==> src/rtl/mem_pkg.sv <==
// Shared store-path definitions: size codes,
// byte-enable constants and buffer entry layout.
package mem_pkg;

  localparam logic [1:0] SZ_BYTE = 2'b00;
  localparam logic [1:0] SZ_HALF = 2'b01;
  localparam logic [1:0] SZ_WORD = 2'b10;

  localparam logic [3:0] BE_ALL = 4'b1111;

  localparam int ENTRY_W = 30 + 32 + 4;

  typedef struct packed {
    logic [29:0] addr;
    logic [31:0] wdata;
    logic [3:0]  be;
  } sb_entry_t;

endpackage

==> src/rtl/store_lane_pack.sv <==
// Narrows a register value onto little-endian
// byte lanes and flags misaligned/illegal stores.
module store_lane_pack
  import mem_pkg::*;
(
  input  logic [1:0]  i_size,
  input  logic [1:0]  i_addr_lo,
  input  logic [31:0] i_data,
  output logic [31:0] o_wdata,
  output logic [3:0]  o_be,
  output logic        o_illegal
);

  // Lane replication, enables and alignment check
  always_comb begin
    o_wdata   = i_data;
    o_be      = '0;
    o_illegal = 1'b0;
    unique case (1'b1)
      (i_size == SZ_BYTE): begin
        o_wdata = {4{i_data[7:0]}};
        o_be    = 4'b0001 << i_addr_lo;
      end
      (i_size == SZ_HALF): begin
        o_wdata   = {2{i_data[15:0]}};
        o_be      = i_addr_lo[1] ? 4'b1100
                                 : 4'b0011;
        o_illegal = i_addr_lo[0];
      end
      (i_size == SZ_WORD): begin
        o_wdata   = i_data;
        o_be      = BE_ALL;
        o_illegal = |i_addr_lo;
      end
      default: begin
        o_illegal = 1'b1;
      end
    endcase
  end

endmodule

==> src/rtl/store_buffer.sv <==
// In-order store queue between MEM and data
// memory, with word-granular load hazard check.
module store_buffer
  import mem_pkg::*;
#(
  parameter int DEPTH = 4
) (
  input  logic        clk,
  input  logic        rst_n,
  input  logic        st_valid,
  output logic        st_ready,
  input  logic [1:0]  st_size,
  input  logic [31:0] st_addr,
  input  logic [31:0] st_data,
  output logic        st_misalign,
  input  logic        ld_check,
  input  logic [31:0] ld_addr,
  output logic        ld_hazard,
  output logic        mem_valid,
  input  logic        mem_ready,
  output logic [31:0] mem_addr,
  output logic [31:0] mem_wdata,
  output logic [3:0]  mem_be,
  output logic        empty
);

  localparam int AW = $clog2(DEPTH);

  logic [AW-1:0] r_wptr;
  logic [AW-1:0] r_rptr;
  logic [AW:0]   r_count;
  sb_entry_t     r_mem [DEPTH];

  logic [31:0]    w_wdata;
  logic [3:0]     w_be;
  logic           w_illegal;
  logic           w_full;
  logic           w_empty;
  logic           w_enq;
  logic           w_deq;
  sb_entry_t      w_new;
  sb_entry_t      w_head;
  logic [DEPTH-1:0] w_match;
  logic           w_unused_ld;

  store_lane_pack u_pack (
    .i_size    (st_size),
    .i_addr_lo (st_addr[1:0]),
    .i_data    (st_data),
    .o_wdata   (w_wdata),
    .o_be      (w_be),
    .o_illegal (w_illegal)
  );

  assign w_full  = (r_count == (AW+1)'(DEPTH));
  assign w_empty = (r_count == '0);

  assign st_ready    = ~w_full;
  assign empty       = w_empty;
  assign mem_valid   = ~w_empty;
  assign st_misalign = st_valid & w_illegal;

  assign w_enq = st_valid & ~w_full & ~w_illegal;
  assign w_deq = mem_valid & mem_ready;

  assign w_new.addr  = st_addr[31:2];
  assign w_new.wdata = w_wdata;
  assign w_new.be    = w_be;

  assign w_head    = r_mem[r_rptr];
  assign mem_addr  = {w_head.addr, 2'b00};
  assign mem_wdata = w_head.wdata;
  assign mem_be    = w_head.be;

  // Pointer and occupancy bookkeeping
  always_ff @(posedge clk or negedge rst_n) begin
    if (!rst_n) begin
      r_wptr  <= '0;
      r_rptr  <= '0;
      r_count <= '0;
    end else begin
      if (w_enq) r_wptr <= r_wptr + 1'b1;
      if (w_deq) r_rptr <= r_rptr + 1'b1;
      unique case ({w_enq, w_deq})
        2'b10:   r_count <= r_count + 1'b1;
        2'b01:   r_count <= r_count - 1'b1;
        default: r_count <= r_count;
      endcase
    end
  end

  // Entry storage, written at the tail
  always_ff @(posedge clk or negedge rst_n) begin
    if (!rst_n) begin
      for (int i = 0; i < DEPTH; i++)
        r_mem[i] <= '0;
    end else if (w_enq) begin
      r_mem[r_wptr] <= w_new;
    end
  end

  // An entry is live if it sits within count
  // slots of the head; compare word addresses
  for (genvar g = 0; g < DEPTH; g++) begin : g_hz
    logic [AW-1:0] w_off;
    logic          w_vld;
    assign w_off = AW'(g) - r_rptr;
    assign w_vld = ({1'b0, w_off} < r_count);
    assign w_match[g] = w_vld &
      (r_mem[g].addr == ld_addr[31:2]);
  end

  assign ld_hazard   = ld_check & |w_match;
  assign w_unused_ld = ^ld_addr[1:0];

endmodule

==> config.mk <==
export PLATFORM = asap7
export DESIGN_NAME = store_buffer
export DESIGN_NICKNAME = d
export VERILOG_FILES = /design/src/rtl/mem_pkg.sv /design/src/rtl/store_lane_pack.sv /design/src/rtl/store_buffer.sv
export SDC_FILE = /design/constraint.sdc
export NUM_CORES = 1
export LEC_CHECK = 0
export ABC_AREA = 1
export BUFFER_PORTS_ARGS = -buffer_cell BUFx2_ASAP7_75t_R
export CAP_MARGIN = 25
export CORE_MARGIN = 3
export CORE_UTILIZATION = 55
export CORNER = BC
export CTS_BUF_LIST = BUFx4_ASAP7_75t_R
export DETAILED_ROUTE_END_ITERATION = 8
export PLACE_DENSITY = 0.77
export SYNTH_ARGS = -nofsm -noshare
export SYNTH_HDL_FRONTEND = slang
export SYNTH_HIERARCHICAL = 1
export SYNTH_MINIMUM_KEEP_SIZE = 0
export SYNTH_SLANG_ARGS = --single-unit
export TNS_END_PERCENT = 5
==> constraint.sdc <==
# times in ps, capacitances in fF
create_clock -name clk -period 410 [get_ports clk]
set_clock_uncertainty 15 [all_clocks]
set_input_delay 61.5 -clock clk [delete_from_list [all_inputs] [get_ports clk]]
set_output_delay 61.5 -clock clk [all_outputs]
set_load 0.5 [all_outputs]
---- Yosys cells after proc, flatten, opt, wreduce, memory -nomap -nowiden ----
Index checks and enable logic that the tools add are counted.
W data, S select, Z words.
word-level totals
  register bits ........................... 271
  output and inout port bits .............. 73
  word-level logic and storage cells ...... 71
  bits of input ports ..................... 103
operators by class
  $add $sub $neg .......................... 8
  $lt $le $gt $ge ......................... 7
  reductions and logical operators ........ 6
  shift-type cells ........................ 1
  muxes and demuxes ....................... 11
  bitwise logic cells ..................... 14
  eq/ne operators ......................... 9
operator list
  cell                   count
  $bwmux W264            1
  $mux W66               3
  $bmux W66 S2           1
  $demux W66 S2          1
  $eq A30 B30 Y1         4
  $pmux W32 S2           1
  $lt A2 B3 Y1           4
  $pmux W4 S3            1
  $and A1 B1 Y1          9
  $ge A3 B3 Y1 const B   2
  $not A2 Y3             2
  $pmux W3 S2            1
  $add A2 B1 Y2 const B  2
  $eq A2 B1 Y1 const B   2
  $eq A2 B2 Y1 const B   2
  $mux W4                1
  $reduce_or A4 Y1       1
  $shl A1 B2 Y4 const A  1
  $sub A1 B2 Y2 const A  2
  $sub A2 B2 Y2 const A  2
  $add A3 B1 Y3 const B  1
  $eq A3 B3 Y1 const B   1
  $logic_not A3 Y1       1
  $lt A3 B1 Y1 const B   1
  7 further kinds        9

---- Longest topological paths before layout ----
Gate-level depths: netlist of run 1.
  depth in word-level cells ............... 6
  mapped depth ............................ 13
  depth with buffers taken out ............ 10

---- Hierarchy ----
Netlist of run 1, hierarchy kept.
modules (own cells, without submodules)
  module           area each (µm²)  cells each  seq. area each (µm²)  instances
  store_buffer     228.177          1590        102.731               1
  store_lane_pack  9.171            97          0.000                 1

---- Worst setup path after synthesis of run 1 ----
Ideal clock, no wire load.
  path kind ............................... input to register
  start point ............................. input st_size[1]
  end point ............................... register r_mem[45] (netlist name)
  path buffers ............................ 4
  path slack .............................. 134.5 ps
  arrival time ............................ 245.9 ps
  library setup time ...................... 14.6 ps
  cell stages on the path ................. 13
  data required time ...................... 380.4 ps
  cell sequence ........................... BUFx6f -> INVx2 -> BUFx3 -> AOI22x1 -> INVx1 -> NAND3x2 -> INVx2 -> NAND2x2 -> NOR2x2 -> BUFx6f -> BUFx12f -> NOR2x1 -> AO21x2
between the ends
  cells in the longest elaborated chain, start to end .. 4
  elaborated cells between the ends (all ways) .. 6
  classes of those cells .................. eq/ne (2); mux (1); bitwise (2); reduce/logical (1)
RTL lines
  what                                        RTL line               text
  start: declaration                          store_buffer.sv:12     input logic [1:0] st_size,
  $eq A2 B2 Y1, or another cell as far along  store_lane_pack.sv:30  (i_size == SZ_WORD): begin
  $pmux W1 S3 *                               store_lane_pack.sv:19  unique case (1'b1)
  named net w_illegal                         store_buffer.sv:36     logic w_illegal;
  $not A1 Y1 *                                store_buffer.sv:63     assign w_enq = st_valid & ~w_full & ~w_illegal;
  $and A1 B1 Y1 *                             store_buffer.sv:63
  end signal: indexed assignment              store_buffer.sv:98     r_mem[r_wptr] <= w_new;
  end: declaration                            store_buffer.sv:32     sb_entry_t r_mem [DEPTH];
Mark *: on every way through the listed nets, which the timed path passes. The rest lies on a longest branch.
A chain may end at the register's enable or synchronous reset.

---- Final worst setup path of run 1 ----
  start point ............................. register r_rptr[1]
  end point ............................... output mem_wdata[26]
between the ends
  cells in the longest elaborated chain, start to end .. 4
RTL lines
  what                                         RTL line            text
  start: declaration                           store_buffer.sv:30  logic [AW-1:0] r_rptr;
  start signal: assignment                     store_buffer.sv:83  if (w_deq) r_rptr <= r_rptr + 1'b1;
  $not A2 Y3 (implied by the code)             store_buffer.sv:70  assign w_head = r_mem[r_rptr];
  $bmux W66 S2                                 store_buffer.sv:70
  $mux W66 (implied by the code) (2 in a row)  store_buffer.sv:70
  end: declaration                             store_buffer.sv:22  output logic [31:0] mem_wdata,
Every way passes these cells. The select of a mux whose other input is x is not followed.

==> results of run 1 <==
-- cells in the mapped netlist (all sizes together), types with 4 or more instances --
master,count
AO22,4
DFFASRHQN,271
OAI21,16
AOI22,7
AO21,142
XOR2,85
AND2,20
OA22,5
INV,227
OA21,133
BUF,114
NAND3,4
AOI21,13
NOR3,4
NAND2,289
NOR2,183
AO221,66
OA211,66
XNOR2,25
-- per-layer routing --
metal  track usage, %  up-vias  wire length [µm]
M7                  0        -                 0
M6                  0        0                 0
M5               2.44        2               237
M4               3.95      177               807
M3               19.6     1169              2860
M2               19.8     9327              1860
M1                  -     6139                 -
-- placed cells by master, fill, tap and decap left out, types with 19 or more instances in the layout --
cell	instances
AND2x2	20
AO21x1	102
AO21x2	40
AO221x1	66
BUFx2	251
BUFx3	19
BUFx4	60
DFFASRHQNx1	271
INVx1	225
NAND2x1	283
NOR2x1	179
OA211x2	66
OA21x2	133
TIEHIx1	271
XNOR2x2	25
XOR2x2	85
-- layout make-up --
| class | instances | share of cell area (%) |
|---|---|---|
| Clock buffer | 60 | 2.26 |
| Tap cell | 152 | 1.63 |
| Timing Repair Buffer | 286 | 8.20 |
| Sequential cell | 271 | 37.8 |
| Tie cell | 273 | 4.40 |
| Multi-Input combinational cell | 1073 | 41.8 |
| Inverter | 227 | 3.67 |
| Clock inverter | 12 | 0.258 |
-- tightest hold or removal path, cell delays in order --
cell and delay, ps:
BUFx2 12, INVx1 7, OAI21x1 10, AO21x1 16
-- power by group through the flow --
stage | combinational (mW) | clock, mW | sequential, mW
6_report | 3.15 | 0.714 | 2.27
5_1_grt | 3.30 | 0.757 | 2.30
4_1_cts | 3.17 | 0.720 | 2.26
3_5_place_dp | 3.14 | 0 | 2.29
3_3_place_gp | 3.11 | 0 | 2.28
2_1_floorplan | 2.56 | 0 | 2.21
-- cells by family after synthesis --
group | count (synthesis) | synth area share (%)
AO/OA/AOI/OAI | 453 | 20.9
XOR/XNOR | 110 | 7.43
buffers and inverters | 341 | 8.94
flip-flops | 271 | 43.3
other | 2 | 0.0369
AND/OR/NAND/NOR | 510 | 19.4
-- registers in the layout, summed over array words and instances (netlist names) --
| signal | count |
|---|---|
| r_count | 3 |
| r_mem | 264 |
| r_rptr | 2 |
| r_wptr | 2 |
-- per-stage QoR --
step	instance area, µm²	utilization [%]	hold WS (ps)	std cells
after floorplan	249	-	29.6	1958
final	272	63.8	6.06	2354
after global routing	272	63.8	0.510	2354
after global placement	259	60.8	32.7	2201
after CTS	271	63.7	0.0449	2347
after detailed placement	259	60.8	32.8	2201
-- how the worst min path moves through the flow --
stage                                        end  cells past startpoint  slack (ps)
after floorplan           r_count[0]$_DFFE_PN0P_                      0          30
after global placement    r_mem[225]$_DFFE_PN0P_                      2          33
after detailed placement  r_mem[223]$_DFFE_PN0P_                      2          33
after CTS                  r_mem[61]$_DFFE_PN0P_                      3        0.04
after global routing       r_mem[85]$_DFFE_PN0P_                      4         0.5
final                      r_mem[18]$_DFFE_PN0P_                      4           6
-- repair_timing --
| action | in CTS | in global routing |
|---|---|---|
| endpoints found under the hold margin | 160 | 17 |
| hold buffers | 74 | 7 |
| gates resized for setup | 0 | 0 |
==> run summary, run 1 <==
Least-Margin Pin Slew: 266 ps
TritonCTS buffer count: 47
CP max stage delay: 56 ps
Fmax: 2550 MHz
Cells after Synth: 1,687
WP buf/inv: 3
Logic pwr share: 51.4%
Maximum vdd drop: 0.00955 V
Post-synth top area cell: DFFASRHQNx1
Vias in the first global route: 15.1k
Initial Util: 55.8%
Final HPWL DP: 4.11 mm
Critical path cell sequence: INVx1, BUFx3, OA211x2, AO221x1, BUFx2
Fillers: 2,251
Die height: 26.8 µm
Syn avg cell area: 0.141 µm²
Share of cells above drive strength 1: 34.0%
Yosys top cell area share: 43.3%
First-pass GRT wire length: 8.54 mm
Flop pwr share: 37.0%
GRT Total Usage: 9.41%
Final Power: 6.13 mW
PwrDens: 22,600 nW/µm²
Sequential Area: 103 µm²
Number of port buffers: 171
H-tree depth: 2
Avg Vias per Cell: 7.14
Die Span X: 26.8 µm
CP startpoint: r_rptr[1]$_DFFE_PN0P_
I/O Pins: 176
Root Buffer: BUFx4
Synth cell types: 36
Hold path startpoint: st_data[14]
Ys Warns: 33
Row count: 76
Crit. path cell count: 5
Synth async-reset ratio: 100%
Clk Latency, worst-skew pair: 74 ps
Sequential element share of the synthesized area: 43.3%
Fin. max-slew vios: 0
Worst setup margin: 18.2 ps
Clock transition at the registers of the reported paths: 13 ps
Critical path's slowest cell: DFFASRHQNx1
Worst EP arrival: 315 ps
Switch share: 36.5%
Largest cells by area after synthesis: DFFASRHQNx1 43%, NAND2x1 10%, NOR2x1 6.6%
Final hold vios: 0
Prevailing post-synth register cell: DFFASRHQNx1
Largest net degree at the start of global routing: 112
Nets@finish: 2,282
Area of the multi-input gates: 113 µm²
Reg-to-reg slack, setup: 71 ps
Number of routed nets with antenna violations: 0
Post-synthesis cell area: 237 µm²
Reg2Reg Depth: 9
Hold crit path type: primary input to register
Area growth syn-to-layout: 14.4%
Crit path max fanout: 30
Placer Congestion: 0.583
Setup crit start kind: register
DRT iter0 DRCs: 457
Synthesis-stage register bit count: 271
CP Data Required Time: 334 ps
Routed WL per cell: 2.45 µm
Full die area: 717 µm²
Fin crit share: 95.6%
CTS tree: built
Clock period minus worst slack: 392 ps
Wirelength, routed: 5.77 mm
Unrepaired setup endpoints after global routing: false
Crit end category: output pin
Pre-CTS setup slack: 83.3 ps
GRT overflow: 0
Core region area: 426 µm²
Sinks on Clock Net: 271
Final setup fails: 0
Setup CP Type: register to output pin
Post-CTS Repair Setup Buffers: 0
CTS Buffer Depth: 3
Crit Reg-Reg Endpoint: r_mem[169]$_DFFE_PN0P_
Clk network pwr share: 11.6%
DR pass1 iterations: 4
Reg2reg start: r_count[1]$_DFFE_PN0P_
Slew headroom: 16.8%
Status: finished clean
Total negative slack: 0 ps
N_diodes: 0
DRC: 0
Via count: 16.8k
# Max-Cap Violations: 0
Top delay family on crit path: buffers and inverters
CP endpoint: mem_wdata[26]
LEAKAGE: 136 nW
Cell Int Power: 3.89 mW
Switching Power: 2.24 mW
Note: power is estimated with default switching activity, not from simulation.
==> run 2: changes to the inputs <==
ABC_AREA = not set   (was 1)
CORE_UTILIZATION = 61   (was 55)
PLACE_DENSITY = 0.83   (was 0.77)
==> run summary, run 2 <==
Fin. max-slew vios: 0
Largest cells by area after synthesis: DFFASRHQNx1 44%, AO21x1 14%, NOR2x1 10%
Final hold vios: 0
Flop pwr share: 36.4%
Synthesis-stage register bit count: 271
Post-synthesis cell area: 232 µm²
Hold crit path type: primary input to async pin
CTS Buffer Depth: 3
I/O Pins: 176
Wirelength, routed: 5.63 mm
Post-synth top area cell: DFFASRHQNx1
Vias in the first global route: 15.0k
Yosys top cell area share: 44.4%
Most frequent cells in the layout: 366 x AO21x1, 272 x NOR2x1, 271 x DFFASRHQNx1, 271 x TIEHIx1, 238 x BUFx2
N_diodes: 0
Sinks on Clock Net: 271
Clk network pwr share: 12.2%
Fillers: 1,953
GRT overflow: 0
Root Buffer: BUFx4
Setup crit start kind: register
Core region area: 373 µm²
Status: finished clean
First-pass GRT wire length: 8.49 mm
Least-Margin Pin Slew: 200 ps
Switch share: 36.3%
Most frequent cells after synthesis: 366 x AO21x1, 272 x NOR2x1, 271 x DFFASRHQNx1, 83 x INVx1, 70 x NAND2x1
Reg-to-reg slack, setup: 98 ps
Avg Vias per Cell: 7.27
Final core occ: 71.1%
Reg2Reg Depth: 7
Switching Power: 2.26 mW
Number of routed nets with antenna violations: 0
Routed WL per cell: 2.51 µm
Largest net degree at the start of global routing: 108
Synth cell types: 34
Row count: 71
Initial Util: 62.1%
Number of port buffers: 171
Worst hold slack: 1.33 ps
Total negative slack: 0 ps
Largest regs: r_mem: 264 flops, r_count: 3 flops
Final Power: 6.23 mW
Via count: 16.3k
Most common cell after layout, fill and taps aside: AO21x1
PwrDens: 23,500 nW/µm²
Placed cell area: 252 µm²
# Max-Cap Violations: 0
Maximum vdd drop: 0.00703 V
Reg with most FFs: r_mem
Ys Warns: 33
Worst EP arrival: 307 ps
Nets@finish: 2,179
Syn avg cell area: 0.144 µm²
Unrepaired setup endpoints after global routing: false
Sequential Area: 103 µm²
LEAKAGE: 132 nW
Crit path max fanout: 94
Sequential element share of the synthesized area: 44.4%
Fmax: 2610 MHz
TritonCTS buffer count: 47
DRT iter0 DRCs: 404
M2 wire length: 1.72 mm
Placer Congestion: 0.597
Count leader, synth: AO21x1
Crit end category: output pin
Final HPWL DP: 3.96 mm
Slew headroom: 37.5%
Setup CP Type: register to output pin
Max FFs per register: 264
GRT Total Usage: 10.2%
H-tree depth: 2
Logic pwr share: 51.5%
Clock transition at the registers of the reported paths: 13 ps
Full die area: 649 µm²
Cell Int Power: 3.97 mW
Crit Reg-Reg Endpoint: r_mem[131]$_DFFE_PN0P_
DRC: 0
Share of cells above drive strength 1: 31.2%
Die Span X: 25.5 µm
Area of the multi-input gates: 114 µm²
Fin crit share: 93.5%
CP Data Required Time: 334 ps
DR pass1 iterations: 4
Cells after Synth: 1,609
Synth async-reset ratio: 100%
Post-CTS Repair Setup Buffers: 0
Die height: 25.5 µm
WL M3: 2.83 mm
Clk Latency, worst-skew pair: 73 ps
Routed wl M4: 868 µm
Final Cell Area: 265 µm²
Prevailing post-synth register cell: DFFASRHQNx1
Reg2reg start: r_count[2]$_DFFE_PN0P_
CTS tree: built
Final setup fails: 0
Area growth syn-to-layout: 14.4%
Clock period minus worst slack: 383 ps
==> run 2: changes by cell type after synthesis, moves of 48 or more <==
cell	change
OA21x2	-115
AO221x1	-63
OR2x2	+64
AO21x1	+264
INVx1	-142
NAND2x1	-213
NOR2x1	+93
OAI21x1	+48
==> run 2: layout make-up <==
class / instances / area share (%)
inverters: 83 / 1.38
well taps: 142 / 1.56
flip-flops and latches: 271 / 38.8
multi-input cells: 1130 / 42.9
clock inverters: 6 / 0.132
repair buffers: 270 / 8.06
tie cells: 273 / 4.51
clock buffers: 69 / 2.66
==> run 2: logic make-up (layout without fill, tap and decap cells) <==
kind of cell	after synthesis	in the layout	share of synthesized area (%)
AND/OR/NAND/NOR	475	475	18.3
other	2	273	0.0378
adder cells (fa/ha/maj)	2	2	0.113
buffers and inverters	206	428	6.71
AO/OA/AOI/OAI	533	533	22.2
XOR/XNOR	120	120	8.31
flip-flops	271	271	44.4
==> run 2: repair_timing <==
item                      CTS  global route
hold buffers               59             9
hold endpoints to repair  172            16
resized for setup           0             0
==> run 2: worst max-delay path by stage <==
stage / start / endpoint / slack (ps) / cells past startpoint
after global placement: st_addr[0] / r_mem[198]$_DFFE_PN0P_ / 93 / 9
after global routing: r_rptr[0]$_DFFE_PN0P_ / mem_wdata[9] / 21 / 5
after detailed placement: st_addr[0] / r_mem[207]$_DFFE_PN0P_ / 89 / 9
after CTS: r_mem[123]$_DFFE_PN0P_ / ld_hazard / 44 / 7
final: r_rptr[0]$_DFFE_PN0P_ / mem_wdata[16] / 27 / 5
after floorplan: st_size[1] / r_mem[56]$_DFFE_PN0P_ / 135 / 11
==> run 2: metal layers <==
layer | track usage (%) | vias to the layer above | part of all wire (%)
M1 | - | 6004 | -
M2 | 21.3 | 8923 | 30
M3 | 21.6 | 1220 | 50
M4 | 4.27 | 160 | 15
M5 | 2.77 | 4 | 3.9
M6 | 0 | 0 | 0
M7 | 0 | - | 0
==> run 2: power by group through the flow <==
stage / logic, mW / registers, mW / clock network (mW)
4_1_cts: 3.21 / 2.26 / 0.759
5_1_grt: 3.35 / 2.30 / 0.795
3_3_place_gp: 3.14 / 2.27 / 0
3_5_place_dp: 3.18 / 2.28 / 0
6_report: 3.21 / 2.27 / 0.758
2_1_floorplan: 2.62 / 2.21 / 0
==> run 2: per-stage QoR <==
step	instances	setup slack (ps)
final	2244	26.7
after global routing	2244	20.8
after CTS	2235	44.0
after detailed placement	2101	88.9
after global placement	2101	93.3
after floorplan	1880	135
==> run 2: worst max-delay path: stages (launching register included) <==
cell and delay, ps:
DFFASRHQNx1 60, BUFx6f 30, NAND2x1 34, OA211x2 24, AO21x1 15, BUFx2 15
==> run 3: changes to the inputs <==
ABC_AREA = 1   (was not set)
==> run summary, run 3 (synthesis results as in run 1) <==
Die Span X: 25.7 µm
LEAKAGE: 136 nW
Reg with most FFs: r_mem
Clock period minus worst slack: 394 ps
Setup crit start kind: register
CTS tree: built
CTS Buffer Depth: 3
Most common cell after layout, fill and taps aside: NAND2x1
Fin crit share: 96.1%
Fillers: 1,887
Full die area: 662 µm²
Maximum vdd drop: 0.00749 V
WL M3: 2.89 mm
I/O Pins: 176
WP buf/inv: 3
Area growth syn-to-layout: 14.9%
Crit end category: output pin
Via count: 17.0k
Initial Util: 62.1%
DRT iter0 DRCs: 415
Routed WL per cell: 2.44 µm
Core region area: 382 µm²
Root Buffer: BUFx4
CP Data Required Time: 334 ps
Final hold vios: 0
Setup CP Type: register to output pin
DRC: 0
Sinks on Clock Net: 271
First-pass GRT wire length: 8.68 mm
Total negative slack: 0 ps
M2 wire length: 1.78 mm
Max FFs per register: 264
Placer Congestion: 0.575
Post-CTS Resized: 0
Top delay family on crit path: buffers and inverters
Largest net degree at the start of global routing: 107
Worst EP arrival: 317 ps
Critical path's slowest cell: DFFASRHQNx1
Most frequent cells in the layout: 283 x NAND2x1, 271 x DFFASRHQNx1, 271 x TIEHIx1
CP max stage delay: 57 ps
Number of routed nets with antenna violations: 0
Share of cells above drive strength 1: 34.5%
Unrepaired setup endpoints after global routing: false
Row count: 72
PwrDens: 22,700 nW/µm²
DR pass1 iterations: 4
Avg Vias per Cell: 7.18
Die height: 25.7 µm
Fin. max-slew vios: 29
GRT overflow: 0
Fmax: 2540 MHz
H-tree depth: 2
Critical path cell sequence: INVx1, BUFx3, AO21x1, AOI21x1, NOR3x1, NAND3x1, AOI21x1, BUFx2
Slew headroom: -5.92%
Final cell count without fillers: 2,363
Clk Latency, worst-skew pair: 76 ps
Number of port buffers: 171
Least-Margin Pin Slew: 339 ps
Hold crit path type: primary input to async pin
# Max-Cap Violations: 0
Final HPWL DP: 4.10 mm
N_diodes: 0
Placed instance count: 2,191
Status: finished with violations
Clock transition at the registers of the reported paths: 14 ps
Vias in the first global route: 15.3k
Area of the multi-input gates: 113 µm²
GRT Total Usage: 10.1%
Most used cell, CP: AOI21x1
TritonCTS buffer count: 47
Wirelength, routed: 5.77 mm
Routed wl M4: 846 µm
Nets@finish: 2,293
Final setup fails: 0
Failing checks: slew limit
Sequential Area: 103 µm²
Crit path max fanout: 27
Largest regs: r_mem: 264 flops, r_count: 3 flops
Final core occ: 71.4%
[run 3: changes by cell type in the layout (fill, tap and decap cells not counted), moves of 48 or more]
cell,previous run,this run
OAI21x1,64,16
OA21x2,18,133
AO221x1,3,66
INVx1,82,225
NAND2x1,70,283
NOR2x1,272,179
OR2x2,65,1
AO21x1,366,102
[run 3: timing repair]
action | CTS | global route
endpoints found under the hold margin | 190 | 35
hold buffers | 78 | 16
setup buffers | 0 | 0
[run 3: final cells by class]
cell class,instances,area share (%)
clock inverter,10,0.230
sequential,271,37.7
tie,273,4.38
timing repair buffer,297,8.38
inverter,227,3.65
multi-input combinational,1073,41.6
tap,144,1.54
clock buffer,68,2.55
[run 3: worst paths after layout]
path                                        startpoint                     end  slack [ps]  cells after the start
worst min register to register  r_mem[217]$_DFFE_PN0P_  r_mem[217]$_DFFE_PN0P_          33                      2
worst max-delay path             r_rptr[1]$_DFFE_PN0P_               ld_hazard          16                      8
max in group asynchronous                        rst_n  r_mem[127]$_DFFE_PN0P_         193                      4
min in group clk                           st_addr[28]  r_mem[260]$_DFFE_PN0P_           4                      3
worst max register to register  r_count[1]$_DFFE_PN0P_   r_mem[62]$_DFFE_PN0P_          89                      9
worst min-delay path                             rst_n  r_mem[246]$_DFFE_PN0P_           3                      3
[run 3: metal layers]
metal | global-route usage (%) | vias up | part of all wire, %
M1 | - | 6166 | -
M2 | 21.3 | 9221 | 31
M3 | 21.0 | 1369 | 50
M4 | 3.88 | 204 | 15
M5 | 3.28 | 8 | 4.3
M6 | 0 | 0 | 0
M7 | 0 | - | 0
[run 3: metrics by stage]
step	area, µm²	total power, mW	hold WS [ps]	setup slack (ps)
2_1_floorplan	249	4.77	29.6	134
3_3_place_gp	258	5.37	32.7	85.3
3_5_place_dp	258	5.42	32.9	79.4
4_1_cts	271	6.20	0.0579	13.6
5_1_grt	273	6.41	0.0116	3.22
6_report	273	6.19	2.71	16.1
[run 3: tightest hold or removal path, delay by kind of cell]
kind / cells / cell delay (ps)
buf+inv: 3 / 56
[run 3: report_power, final]
part	internal [mW]	switching, mW	leakage (nW)
Sequential	1.75	0.517	32.4
Combinational	1.79	1.37	98.3
Clock	0.399	0.368	5.55
